[config.mk]
export PLATFORM = ihp-sg13g2
export DESIGN_NAME = load_extend
export DESIGN_NICKNAME = d
export VERILOG_FILES = /design/src/rtl/load_extend.sv
export SDC_FILE = /design/constraint.sdc
export NUM_CORES = 1
export LEC_CHECK = 0
export ABC_AREA = 1
export BUFFER_PORTS_ARGS = -buffer_cell sg13g2_buf_4
export CAP_MARGIN = 15
export CORE_ASPECT_RATIO = 0.5
export CORE_UTILIZATION = 50
export CTS_CLUSTER_DIAMETER = 30
export CTS_CLUSTER_SIZE = 8
export DETAILED_ROUTE_END_ITERATION = 8
export PLACE_DENSITY_LB_ADDON = 0.15
export REMOVE_ABC_BUFFERS = 1
export SLEW_MARGIN = 20
export SYNTH_ARGS = -nofsm -noshare
export SYNTH_HDL_FRONTEND = slang
export SYNTH_SLANG_ARGS = --single-unit
[constraint.sdc]
create_clock -name clk -period 1.41 [get_ports clk]
set_input_delay 0.0705 -clock clk [delete_from_list [all_inputs] [get_ports clk]]
set_output_delay 0.0705 -clock clk [all_outputs]
set_load 0.1 [all_outputs]
[src/rtl/load_extend.sv]
// ---------------------------------------------------------------------------
// load_extend
//
// Purpose:
//    Load unit that issues one data-memory read per accepted load and returns
//    the requested word, halfword or byte, sign- or zero-extended to 32 bits.
//    FSM: IDLE -> WAIT (read outstanding) -> RESP (one-cycle writeback).
//
// Ports:
//    clk        in   1   clock, all state updates on the rising edge
//    reset      in   1   synchronous active-high reset
//    req_valid  in   1   load request present this cycle
//    load_op    in   3   0=LW 1=LH 2=LHU 3=LB 4=LBU, 5-7 reserved (ignored)
//    addr       in  32   byte address of the load
//    flush      in   1   abort any outstanding request
//    busy       out  1   request accepted and not yet completed (stall)
//    mem_rd_en  out  1   one-cycle read strobe, same cycle as acceptance
//    mem_addr   out 32   word-aligned read address
//    mem_rdata  in  32   read data, valid with mem_ack
//    mem_ack    in   1   read data returned (1..N cycles after mem_rd_en)
//    wb_valid   out  1   one-cycle pulse, wb_data valid
//    wb_data    out 32   extracted and extended load result (held)
//    adel       out  1   one-cycle misaligned-address error pulse
//
// Configuration:
//    LOAD_ALIGN_CHECK_EN  when defined, misaligned LW/LH/LHU requests raise
//                         adel instead of issuing a read. When undefined,
//                         adel is constant 0, LW ignores addr[1:0] and
//                         LH/LHU look at addr[1] only.
// ---------------------------------------------------------------------------
module load_extend (
   input  logic        clk,
   input  logic        reset,
   input  logic        req_valid,
   input  logic [2:0]  load_op,
   input  logic [31:0] addr,
   input  logic        flush,
   output logic        busy,
   output logic        mem_rd_en,
   output logic [31:0] mem_addr,
   input  logic [31:0] mem_rdata,
   input  logic        mem_ack,
   output logic        wb_valid,
   output logic [31:0] wb_data,
   output logic        adel
);

   localparam logic [2:0] OP_LW  = 3'd0;
   localparam logic [2:0] OP_LH  = 3'd1;
   localparam logic [2:0] OP_LHU = 3'd2;
   localparam logic [2:0] OP_LB  = 3'd3;
   localparam logic [2:0] OP_LBU = 3'd4;

   typedef enum logic [1:0] {
      IDLE = 2'd0,
      WAIT = 2'd1,
      RESP = 2'd2
   } state_t;

   state_t      state_q, state_d;
   logic [2:0]  op_q, op_d;
   logic [1:0]  off_q, off_d;
   logic [31:0] mem_addr_q, mem_addr_d;
   logic [31:0] wb_data_q, wb_data_d;
   logic        wb_valid_q, wb_valid_d;
   logic        adel_q, adel_d;
   logic        busy_q, busy_d;
   logic        rd_en_s;
   logic        op_ok_s;
   logic        misalign_s;

   // Select the addressed lane of the read word and extend it to 32 bits.
   function automatic logic [31:0] extend_load(input logic [2:0]  op,
                                               input logic [1:0]  off,
                                               input logic [31:0] d);
      logic [15:0] half_v;
      logic [7:0]  byte_v;
      half_v = off[1] ? d[31:16] : d[15:0];
      case (off)
         2'd0:    byte_v = d[7:0];
         2'd1:    byte_v = d[15:8];
         2'd2:    byte_v = d[23:16];
         2'd3:    byte_v = d[31:24];
         default: byte_v = 8'h00;
      endcase
      case (op)
         OP_LW:   extend_load = d;
         OP_LH:   extend_load = {{16{half_v[15]}}, half_v};
         OP_LHU:  extend_load = {16'h0000, half_v};
         OP_LB:   extend_load = {{24{byte_v[7]}}, byte_v};
         OP_LBU:  extend_load = {24'h000000, byte_v};
         default: extend_load = 32'h0000_0000;
      endcase
   endfunction

   // Next-state, capture and strobe logic.
   always_comb begin
      state_d    = state_q;
      op_d       = op_q;
      off_d      = off_q;
      mem_addr_d = mem_addr_q;
      wb_data_d  = wb_data_q;
      wb_valid_d = 1'b0;
      adel_d     = 1'b0;
      rd_en_s    = 1'b0;
      op_ok_s    = (load_op <= OP_LBU);
`ifdef LOAD_ALIGN_CHECK_EN
      misalign_s = ((load_op == OP_LW) && (addr[1:0] != 2'b00)) ||
                   (((load_op == OP_LH) || (load_op == OP_LHU)) && addr[0]);
`else
      misalign_s = 1'b0;
`endif
      if (reset) begin
         // The register block clears everything; only keep the strobe quiet.
         rd_en_s = 1'b0;
      end else begin
         case (state_q)
            IDLE: begin
               if (flush) begin
                  state_d = IDLE;
               end else if (req_valid && op_ok_s) begin
                  if (misalign_s) begin
                     adel_d = 1'b1;
                  end else begin
                     rd_en_s    = 1'b1;
                     op_d       = load_op;
                     off_d      = addr[1:0];
                     mem_addr_d = {addr[31:2], 2'b00};
                     state_d    = WAIT;
                  end
               end else begin
                  state_d = IDLE;
               end
            end
            WAIT: begin
               if (flush) begin
                  state_d = IDLE;
               end else if (mem_ack) begin
                  wb_data_d  = extend_load(op_q, off_q, mem_rdata);
                  wb_valid_d = 1'b1;
                  state_d    = RESP;
               end else begin
                  state_d = WAIT;
               end
            end
            RESP: begin
               state_d = IDLE;
            end
            default: begin
               state_d = IDLE;
            end
         endcase
      end
      busy_d = (state_d != IDLE);
   end

   // State and output registers with synchronous reset.
   always_ff @(posedge clk) begin
      if (reset) begin
         state_q    <= IDLE;
         op_q       <= 3'd0;
         off_q      <= 2'd0;
         mem_addr_q <= 32'h0000_0000;
         wb_data_q  <= 32'h0000_0000;
         wb_valid_q <= 1'b0;
         adel_q     <= 1'b0;
         busy_q     <= 1'b0;
      end else begin
         state_q    <= state_d;
         op_q       <= op_d;
         off_q      <= off_d;
         mem_addr_q <= mem_addr_d;
         wb_data_q  <= wb_data_d;
         wb_valid_q <= wb_valid_d;
         adel_q     <= adel_d;
         busy_q     <= busy_d;
      end
   end

   // The read strobe and its address must appear in the accepting cycle, so
   // they come straight from the next-state logic; mem_addr otherwise holds
   // the last issued address.
   assign mem_rd_en = rd_en_s;
   assign mem_addr  = mem_addr_d;
   assign busy      = busy_q;
   assign wb_valid  = wb_valid_q;
   assign wb_data   = wb_data_q;
   assign adel      = adel_q;

endmodule

==> results_dict.tcl, run 1 <==
set metrics [dict create \
    seq_power_share_pct 45.0 \
    critPathArrivalTime_ns 1.38 \
    dp_cells 783 \
    grt_pass1_vias 4305 \
    synth_most_common_cell "inv_1" \
    avgSynthCellArea_sq_um 14.19 \
    dp_hpwl_um 13830 \
    grt_usage_pct 9.354 \
    portBuffers 138 \
    drv_fanout 1 \
    ant_nets 0 \
    route.detailed.drc 0 \
    drt_iter0_drc 264 \
    criticalPathCategory "input pin to output port" \
    rows 23 \
    htreeDepth 4 \
    finalWirelength_um 20470 \
    period_needed_ns 1.455 \
    max-cap-violations 0 \
    violations "fanout limit, setup timing" \
    drt_first_pass_iters 4 \
    required_ns 1.34 \
    outcome "finished with violations" \
    clock_sinks 73 \
    worst_setup_path_start_kind "input pin" \
    hold_viol_final 0 \
    timing.rr.end "mem_addr_q[18]" \
    power_w 0.006442 \
    synth_area_leaders "dfrbpq_1, o21ai_1, inv_1, nand2b_2, nor2_1" \
    grt_first_pass_wirelength_um 28290 \
    place_area_sq_um 10450 \
    synth.distinct_cells 26 \
    synth_top_cell_by_area "dfrbpq_1" \
    power.share.clock_pct 37.9 \
    fin_crit_sh_pct 103.2 \
    start_util_pct 51.15 \
    rsz0062_at_grt "yes" \
    die_x_um 212.5 \
    drive_gt1_share_pct 34.96 \
    grt-ovfl-total 0 \
    fin_util_pct 82.24 \
    power_frac_comb_pct 17.1 \
    antenna_found_initial 0 \
    worstHoldPathType "input pin to register" \
    clk_path_buf_depth 2 \
    tightest_slew_ns 0.2593 \
    min_from "mem_rdata[25]" \
    grt_max_degree 17 \
    yosysWarnings 1 \
    syn2layout_area_growth_pct 60.79 \
    leakagePower_nw 318.0 \
    synth_common_cells "inv_1, dfrbpq_1, nor2_1" \
    nFillCells 565 \
    p_int_w 0.005073 \
    setup_slack_ns -0.04507 \
    syn-instance-count 555 \
    relSlewSlack_pct 89.66 \
    yosysTopAreaCellShare_pct 45.40 \
    reg2reg_slack_ns 0 \
    r2r-start "state_q[1]" \
    die-area_sq_um 26300 \
    clkLatencyLatePin_ns 0.30 \
    fin_area_sq_um 12660 \
    yosys_most_used_dff "dfrbpq_1" \
    hold_slack_ns 0.06043 \
    endpoint "mem_addr[28]" \
    critPathMaxFanout 7 \
    ys_ff_latch 73 \
    viasPerCell 5.121 \
    tap_cells 0 \
    clk_pin_slew_ns 0.03 \
    fin_cells 841 \
    cts_tree "built" \
    p_sw_share_pct 21.24 \
    ys_seq_area_share_pct 45.40 \
    nets 908 \
    fp.coreArea_sq_um 15400 \
    die_h_um 123.8 \
    wl_per_cell_um 24.34 \
    critPathLaunch "load_op[1]" \
    numCtsBuffers 17 \
    cts_root_buf "buf_8" \
    drv_slew 0 \
    syn-cell-area_sq_um 7876 \
    fmax_mhz 687.3 \
    pwr_density_cell_nw_per_um2 508.7 \
    ir_worst_vdd_v 0.01258 \
    cp-end-kind "output port" \
    vias 4307 \
    antenna_cells 0 \
    setup_viol_count_final 6 \
    place_congestion 0.5252 \
    io_pins 140 \
    switchingPower_w 0.001368 \
    rr_worst_depth 14 \
    skew_ns 0.004603 \
]
cell usage in the layout (no fill, tap or decap), types with 2 or more instances in the layout:
master / synthesis / final
inv_4: 0 / 18
o21ai_1: 51 / 51
inv_2: 3 / 11
nor2_2: 28 / 28
buf_2: 13 / 8
buf_16: 0 / 43
nand2_2: 28 / 31
a21oi_1: 33 / 33
nor3_1: 5 / 5
buf_8: 6 / 15
inv_1: 81 / 62
buf_1: 14 / 62
nand2b_1: 3 / 3
nand3_1: 38 / 38
nor2b_1: 25 / 25
dfrbpq_1: 73 / 73
nor2_1: 56 / 56
nand2b_2: 28 / 28
tiehi: 1 / 73
mux2_1: 7 / 7
dlygate4sd3_1: 0 / 7
buf_4: 5 / 110
nand2_1: 50 / 47
and2_1: 2 / 2
per-layer routing:
layer	routed length (um)	track usage [%]
Metal5	0	0
Metal4	793	0
Metal3	8004	13.88
Metal2	11680	24.76
cells by family (layout without fill, tap and decap cells):
family / after synthesis / count (layout) / synth area share, %
buffers and inverters: 122 / 336 / 11.38
multiplexers: 7 / 7 / 1.613
AND/OR/NAND/NOR: 266 / 266 / 31.61
flip-flops: 73 / 73 / 45.40
other: 2 / 74 / 0.1843
AO/OA/AOI/OAI: 85 / 85 / 9.813
worst min path at each step:
| stage | to | slack (ns) | cells past startpoint |
|---|---|---|---|
| 2_1_floorplan | mem_addr_q[10] | 0.12 | 1 |
| 3_3_place_gp | mem_addr_q[16] | 0.23 | 2 |
| 3_5_place_dp | mem_addr_q[30] | 0.23 | 2 |
| 4_1_cts | wb_data[25] | 0.03 | 4 |
| 5_1_grt | wb_data[3] | 0.04 | 4 |
| 6_report | wb_data[25] | 0.06 | 4 |
flip-flops by register name, indices dropped and copies added (netlist names):
register / count
off_q: 2
wb_valid: 1
wb_data: 32
state_q: 2
mem_addr_q: 32
busy: 1
op_q: 3
layout make-up:
cell class	instances	area, sq um	area share [%]
inverters	84	575.2	4.542
flip-flops and latches	73	3576	28.24
clock buffers	17	749.3	5.917
multi-input cells	358	3400	26.85
repair buffers	228	3788	29.91
tie cells	74	537.1	4.241
clock inverters	7	38.10	0.3009
stage by stage:
step / TNS, ns / setup WS, ns
after detailed placement: 0 / 0.1722
after global placement: 0 / 0.2175
after floorplan: -46.13 / -1.188
after CTS: -0.01547 / -0.007882
after global routing: -1.697 / -0.1236
final: -0.1322 / -0.04507
critical path, stage by stage:
cell and delay [ns]:
dlygate4sd3_1 0.37, buf_4 0.08, o21ai_1 0.09, nor2b_2 0.15
buf_8 0.11, buf_16 0.07, buf_1 0.09, nand3_1 0.12
nand2_2 0.09, inv_4 0.05, buf_16 0.09
timing repair:
item,4_1_cts,5_1_grt
setup buffers,12,16
endpoints found under the hold margin,9,0
endpoints found under the setup margin,32,31
pin swaps,8,24
gates resized for setup,44,82
hold buffers,7,0
power by group through the flow:
| stage | clock network (W) | logic [W] | registers (W) |
|---|---|---|---|
| after floorplan | 0 | 0.000458 | 0.00298 |
| after global placement | 0 | 0.000833 | 0.00292 |
| after detailed placement | 0 | 0.000842 | 0.00292 |
| after CTS | 0.00247 | 0.000933 | 0.00290 |
| after global routing | 0.00256 | 0.00116 | 0.00290 |
| final | 0.00244 | 0.00110 | 0.00290 |
Power figures use the tool's default switching activity.
==> run 2, diff against run 1 <==
clock period = 1.8 ns   (was 1.41 ns; I/O delays follow)
==> results_dict.tcl, run 2 (synthesized netlist as in run 1, its figures left out) <==
set metrics [dict create \
    critical_path.max_stage_delay_ns 0.37 \
    crit_slowest_cell "dlygate4sd3_1" \
    htreeDepth 4 \
    cp-end-kind "output port" \
    clock_sinks 73 \
    p_sw_share_pct 20.76 \
    tap_cells 0 \
    criticalPathCategory "input pin to output port" \
    hold_slack_ns 0.04133 \
    seq_power_share_pct 47.0 \
    tightest_slew_ns 0.3184 \
    critPathMaxFanout 7 \
    rsz0062_at_grt "no" \
    power_frac_comb_pct 13.7 \
    crit_top_cell "buf_4" \
    hold_viol_final 0 \
    antenna_found_initial 0 \
    grt_max_degree 17 \
    viasPerCell 4.892 \
    hold_path_depth 4 \
    drv_fanout 1 \
    clk_path_buf_depth 2 \
    worst_setup_path_start_kind "input pin" \
    cp.depth 10 \
    critPathLaunch "load_op[0]" \
    crit_family "buffers and inverters" \
    ant_nets 0 \
    rr_worst_depth 8 \
    fin_util_pct 72.91 \
    skew_ns 0.005968 \
    pwr_density_cell_nw_per_um2 430.7 \
    power.share.clock_pct 39.3 \
    leakagePower_nw 347.1 \
    drt_iter0_drc 146 \
    syn2layout_area_growth_pct 42.55 \
    drive_gt1_share_pct 30.36 \
    period_needed_ns 1.621 \
    ir_worst_vdd_v 0.03761 \
    relSlewSlack_pct 87.30 \
    place_area_sq_um 10320 \
    drt_first_pass_iters 4 \
    fp.coreArea_sq_um 15400 \
    nets 874 \
    worst-path-buf-inv 5 \
    path_cells "dlygate4sd3_1 > buf_4 > o21ai_1 > nor2b_2 > nand2_2 > buf_1 > nand2b_1 > nand2_1 > inv_1 > buf_4" \
    numCtsBuffers 17 \
    clk_pin_slew_ns 0.03 \
    wl_per_cell_um 20.85 \
    critPathArrivalTime_ns 1.53 \
    antenna_cells 0 \
    reg2reg_slack_ns 0.46 \
    switchingPower_w 0.001004 \
    dp_hpwl_um 13470 \
    route.detailed.drc 0 \
    fin_area_sq_um 11230 \
    fmax_mhz 616.8 \
    max-cap-violations 0 \
    place_congestion 0.5317 \
    grt_usage_pct 8.769 \
    portBuffers 138 \
    cts_root_buf "buf_8" \
    pre_cts_ws_ns 0.4259 \
    finalWirelength_um 16820 \
    rows 23 \
    fin_cells 807 \
    p_int_w 0.003831 \
    final_cell_mix "buf_4, inv_1, dfrbpq_1, tiehi, nor2_1" \
    drv_slew 0 \
    dp_cells 776 \
    setup_slack_ns 0.1786 \
    clkLatencyLatePin_ns 0.29 \
    outcome "finished with violations" \
    setup_viol_count_final 0 \
    grt_first_pass_wirelength_um 26830 \
    r2r-start "state_q[1]" \
    fin_crit_sh_pct 90.08 \
    violations "fanout limit" \
    start_util_pct 51.15 \
    grt-ovfl-total 0 \
    grt_pass1_vias 4132 \
    die_x_um 212.5 \
    die-area_sq_um 26300 \
    worstHoldPathType "input pin to register" \
    io_pins 140 \
    cts_tree "built" \
    die_h_um 123.8 \
    min_from "flush" \
    vias 3948 \
    final_common_cell "buf_4" \
    required_ns 1.71 \
]
run 2: layout make-up:
cell class | count | area (sq um)
Clock inverter | 7 | 38.10
Fill cell | 744 | 4171
Clock buffer | 17 | 749.3
Timing Repair Buffer | 194 | 2475
Tie cell | 74 | 537.1
Multi-Input combinational cell | 358 | 3389
Inverter | 84 | 462.7
Sequential cell | 73 | 3576
run 2: path summary, 6_finish.rpt:
path / to
worst max-delay path: mem_addr[2]
worst min-delay path: busy
worst max register to register: wb_data[6]
worst min register to register: mem_addr_q[0]
run 2: per-stage QoR:
step | setup TNS, ns | power [W]
floorplan | -12.53 | 0.002695
global placement | 0 | 0.002932
detailed placement | 0 | 0.002939
CTS | 0 | 0.004863
global route | 0 | 0.004981
finish | 0 | 0.004835
run 2: timing repair:
item | CTS | global route
resized for setup | 0 | 1
endpoints found under the hold margin | 10 | 0
hold buffers | 7 | 0
setup buffers | 0 | 0
endpoints found under the setup margin | 0 | 3
run 2: layer usage:
layer	track usage [%]	wire length, um
Metal2	23.14	9499
Metal3	13.07	6999
Metal4	0	323
Metal5	0	0
run 2: tightest hold or removal path, stage by stage:
cell	delay, ns
buf_4	0.07
nor2_2	0.04
nand3_1	0.05
nand2_1	0.05
run 2: power groups by stage:
stage                     sequential (W)  combinational, W  clock, W
after CTS                        0.00227          0.000662   0.00193
after detailed placement         0.00229          0.000649         0
after global placement           0.00229          0.000642         0
after floorplan                  0.00234          0.000359         0
after global routing             0.00227          0.000711   0.00200
final                            0.00227          0.000661   0.00190
==> run 3, diff against run 2 <==
ABC_AREA = default   (was 1)
CTS_CLUSTER_SIZE = 5   (was 8)
REMOVE_ABC_BUFFERS = default   (was 1)
==> results_dict.tcl, run 3 <==
set metrics [dict create \
    outcome "finished with violations" \
    violations "fanout limit" \
    fp.coreArea_sq_um 14090 \
    die_h_um 120.0 \
    ant_nets 0 \
    final_common_cell "buf_4" \
    wl_per_cell_um 24.82 \
    critPathMaxFanout 8 \
    final_cell_mix "buf_4, nand2_1, dfrbpq_1, tiehi, dlygate4sd3_1" \
    fin_area_sq_um 11310 \
    hold_viol_final 0 \
    fmax_mhz 614.3 \
    criticalPathCategory "register to output port" \
    drv_fanout 1 \
    dp_hpwl_um 12860 \
    clk_path_buf_depth 2 \
    vias 3935 \
    portBuffers 138 \
    antenna_cells 0 \
    htreeDepth 4 \
    power_w 0.004818 \
    pwr_density_cell_nw_per_um2 426.1 \
    synth_top_cell_by_area "dfrbpq_1" \
    grt_first_pass_wirelength_um 27780 \
    tap_cells 0 \
    die_x_um 205.1 \
    grt-ovfl-total 0 \
    ir_worst_vdd_v 0.04688 \
    finalWirelength_um 17900 \
    drt_first_pass_iters 4 \
    antenna_found_initial 0 \
    clock_sinks 73 \
    clk_pin_slew_ns 0.03 \
    required_ns 1.71 \
    fin_crit_sh_pct 90.44 \
    io_pins 140 \
    die-area_sq_um 24610 \
    fin_util_pct 80.25 \
    ys_ff_latch 73 \
    nFillCells 529 \
    avgSynthCellArea_sq_um 16.74 \
    synth_common_cells "nand2_1, dfrbpq_1, a21oi_1" \
    worst_setup_path_start_kind "register" \
    syn-instance-count 432 \
    drt_iter0_drc 171 \
    skew_ns 0.007474 \
    route.detailed.drc 0 \
    rows 22 \
    final.setup.tns_ns 0 \
    start_util_pct 51.31 \
    cts_tree "built" \
    syn-cell-area_sq_um 7230 \
    period_needed_ns 1.628 \
    synth_area_leaders "dfrbpq_1, nand2_1, mux2_1, a21oi_1, a221oi_1" \
    grt_usage_pct 9.915 \
    critPathArrivalTime_ns 1.54 \
    cts_root_buf "buf_8" \
    clkLatencyLatePin_ns 0.29 \
    leakagePower_nw 288.1 \
    yosysTopAreaCellShare_pct 49.47 \
    rsz0062_at_grt "no" \
    hold_slack_ns 0.03193 \
    grt_max_degree 17 \
    nets 788 \
    worstHoldPathType "input pin to register" \
    drive_gt1_share_pct 23.02 \
    viasPerCell 5.458 \
    grt_pass1_vias 4182 \
    setup_viol_count_final 0 \
    drv_slew 0 \
    tightest_slew_ns 0.4719 \
    ys_seq_area_share_pct 49.47 \
    synth_most_common_cell "nand2_1" \
    syn2layout_area_growth_pct 56.39 \
    relSlewSlack_pct 81.18 \
    synth.distinct_cells 31 \
    yosys_most_used_dff "dfrbpq_1" \
    max-cap-violations 0 \
    place_area_sq_um 9651 \
    yosysWarnings 1 \
    numCtsBuffers 17 \
    cp-end-kind "output port" \
    place_congestion 0.5452 \
]
[run 3: changes by cell type in the layout (fill, tap and decap cells not counted), sizes merged, moves of 24 or more]
| cell | before | now |
|---|---|---|
| nand3 | 38 | 4 |
| a22oi | 1 | 25 |
| inv | 91 | 31 |
| nand2b | 31 | 0 |
| o21ai | 51 | 8 |
| nor2 | 84 | 6 |
| dlygate4sd3 | 7 | 52 |
| mux2 | 7 | 39 |
[run 3: worst max-delay path, cell delays in order, from the launching register on]
cell,delay (ns)
dfrbpq_1,0.17
nor2_2,0.12
and3_2,0.20
nand2_1,0.10
buf_4,0.13
buf_1,0.16
mux2_1,0.19
buf_4,0.17
[run 3: final cells by class]
class	count	area (sq um)	share of cell area (%)
clock buffer	17	749.3	6.627
clock inverter	7	38.10	0.3370
inverter	24	130.6	1.155
multi-input combinational	293	3094	27.36
sequential	73	3576	31.63
tie	74	537.1	4.750
timing repair buffer	233	3182	28.15
[run 3: path summary, 6_finish.rpt]
| kind | startpoint | to | slack (ns) | cells past startpoint |
|---|---|---|---|---|
| setup / recovery | state_q[1] | mem_addr[26] | 0.17 | 7 |
| hold / removal | mem_rdata[26] | wb_data[26] | 0.03 | 3 |
| setup reg to reg | off_q[1] | wb_data[4] | 0.36 | 6 |
| hold reg to reg | mem_addr_q[0] | mem_addr_q[0] | 0.27 | 1 |
[run 3: kinds of logic after synthesis]
kind of cell,Yosys count,share of synthesized area [%]
simple gates,147,16.34
compound gates,105,15.87
flops,73,49.47
buf+inv,64,7.605
mux,40,10.32
other cells,2,0.2008
xor+xnor,1,0.2008
[run 3: stage by stage]
step,setup slack [ns],cells
5_1_grt,0.04820,721
2_1_floorplan,0.5272,504
6_report,0.1721,721
3_3_place_gp,0.3922,643
4_1_cts,0.02544,719
3_5_place_dp,0.3480,643
[run 3: repair_timing]
action	4_1_cts	5_1_grt
setup buffers	0	2
hold endpoints to repair	51	0
setup endpoints to repair	0	27
resized for setup	0	3
hold buffers	52	0
[run 3: metal layers]
layer	track usage, %	part of all wire, %	routed length [um]	up-vias
Metal5	0	0.067	12	-
Metal4	0	2.5	450	4
Metal3	15.05	43	7619	88
Metal2	26.04	55	9812	1784
Metal1	-	-	-	2059
[run 3: power by group]
group	internal, W	switching [W]
clock network	0.00134	0.000557
logic	0.000274	0.000374
registers	0.00225	0.0000197
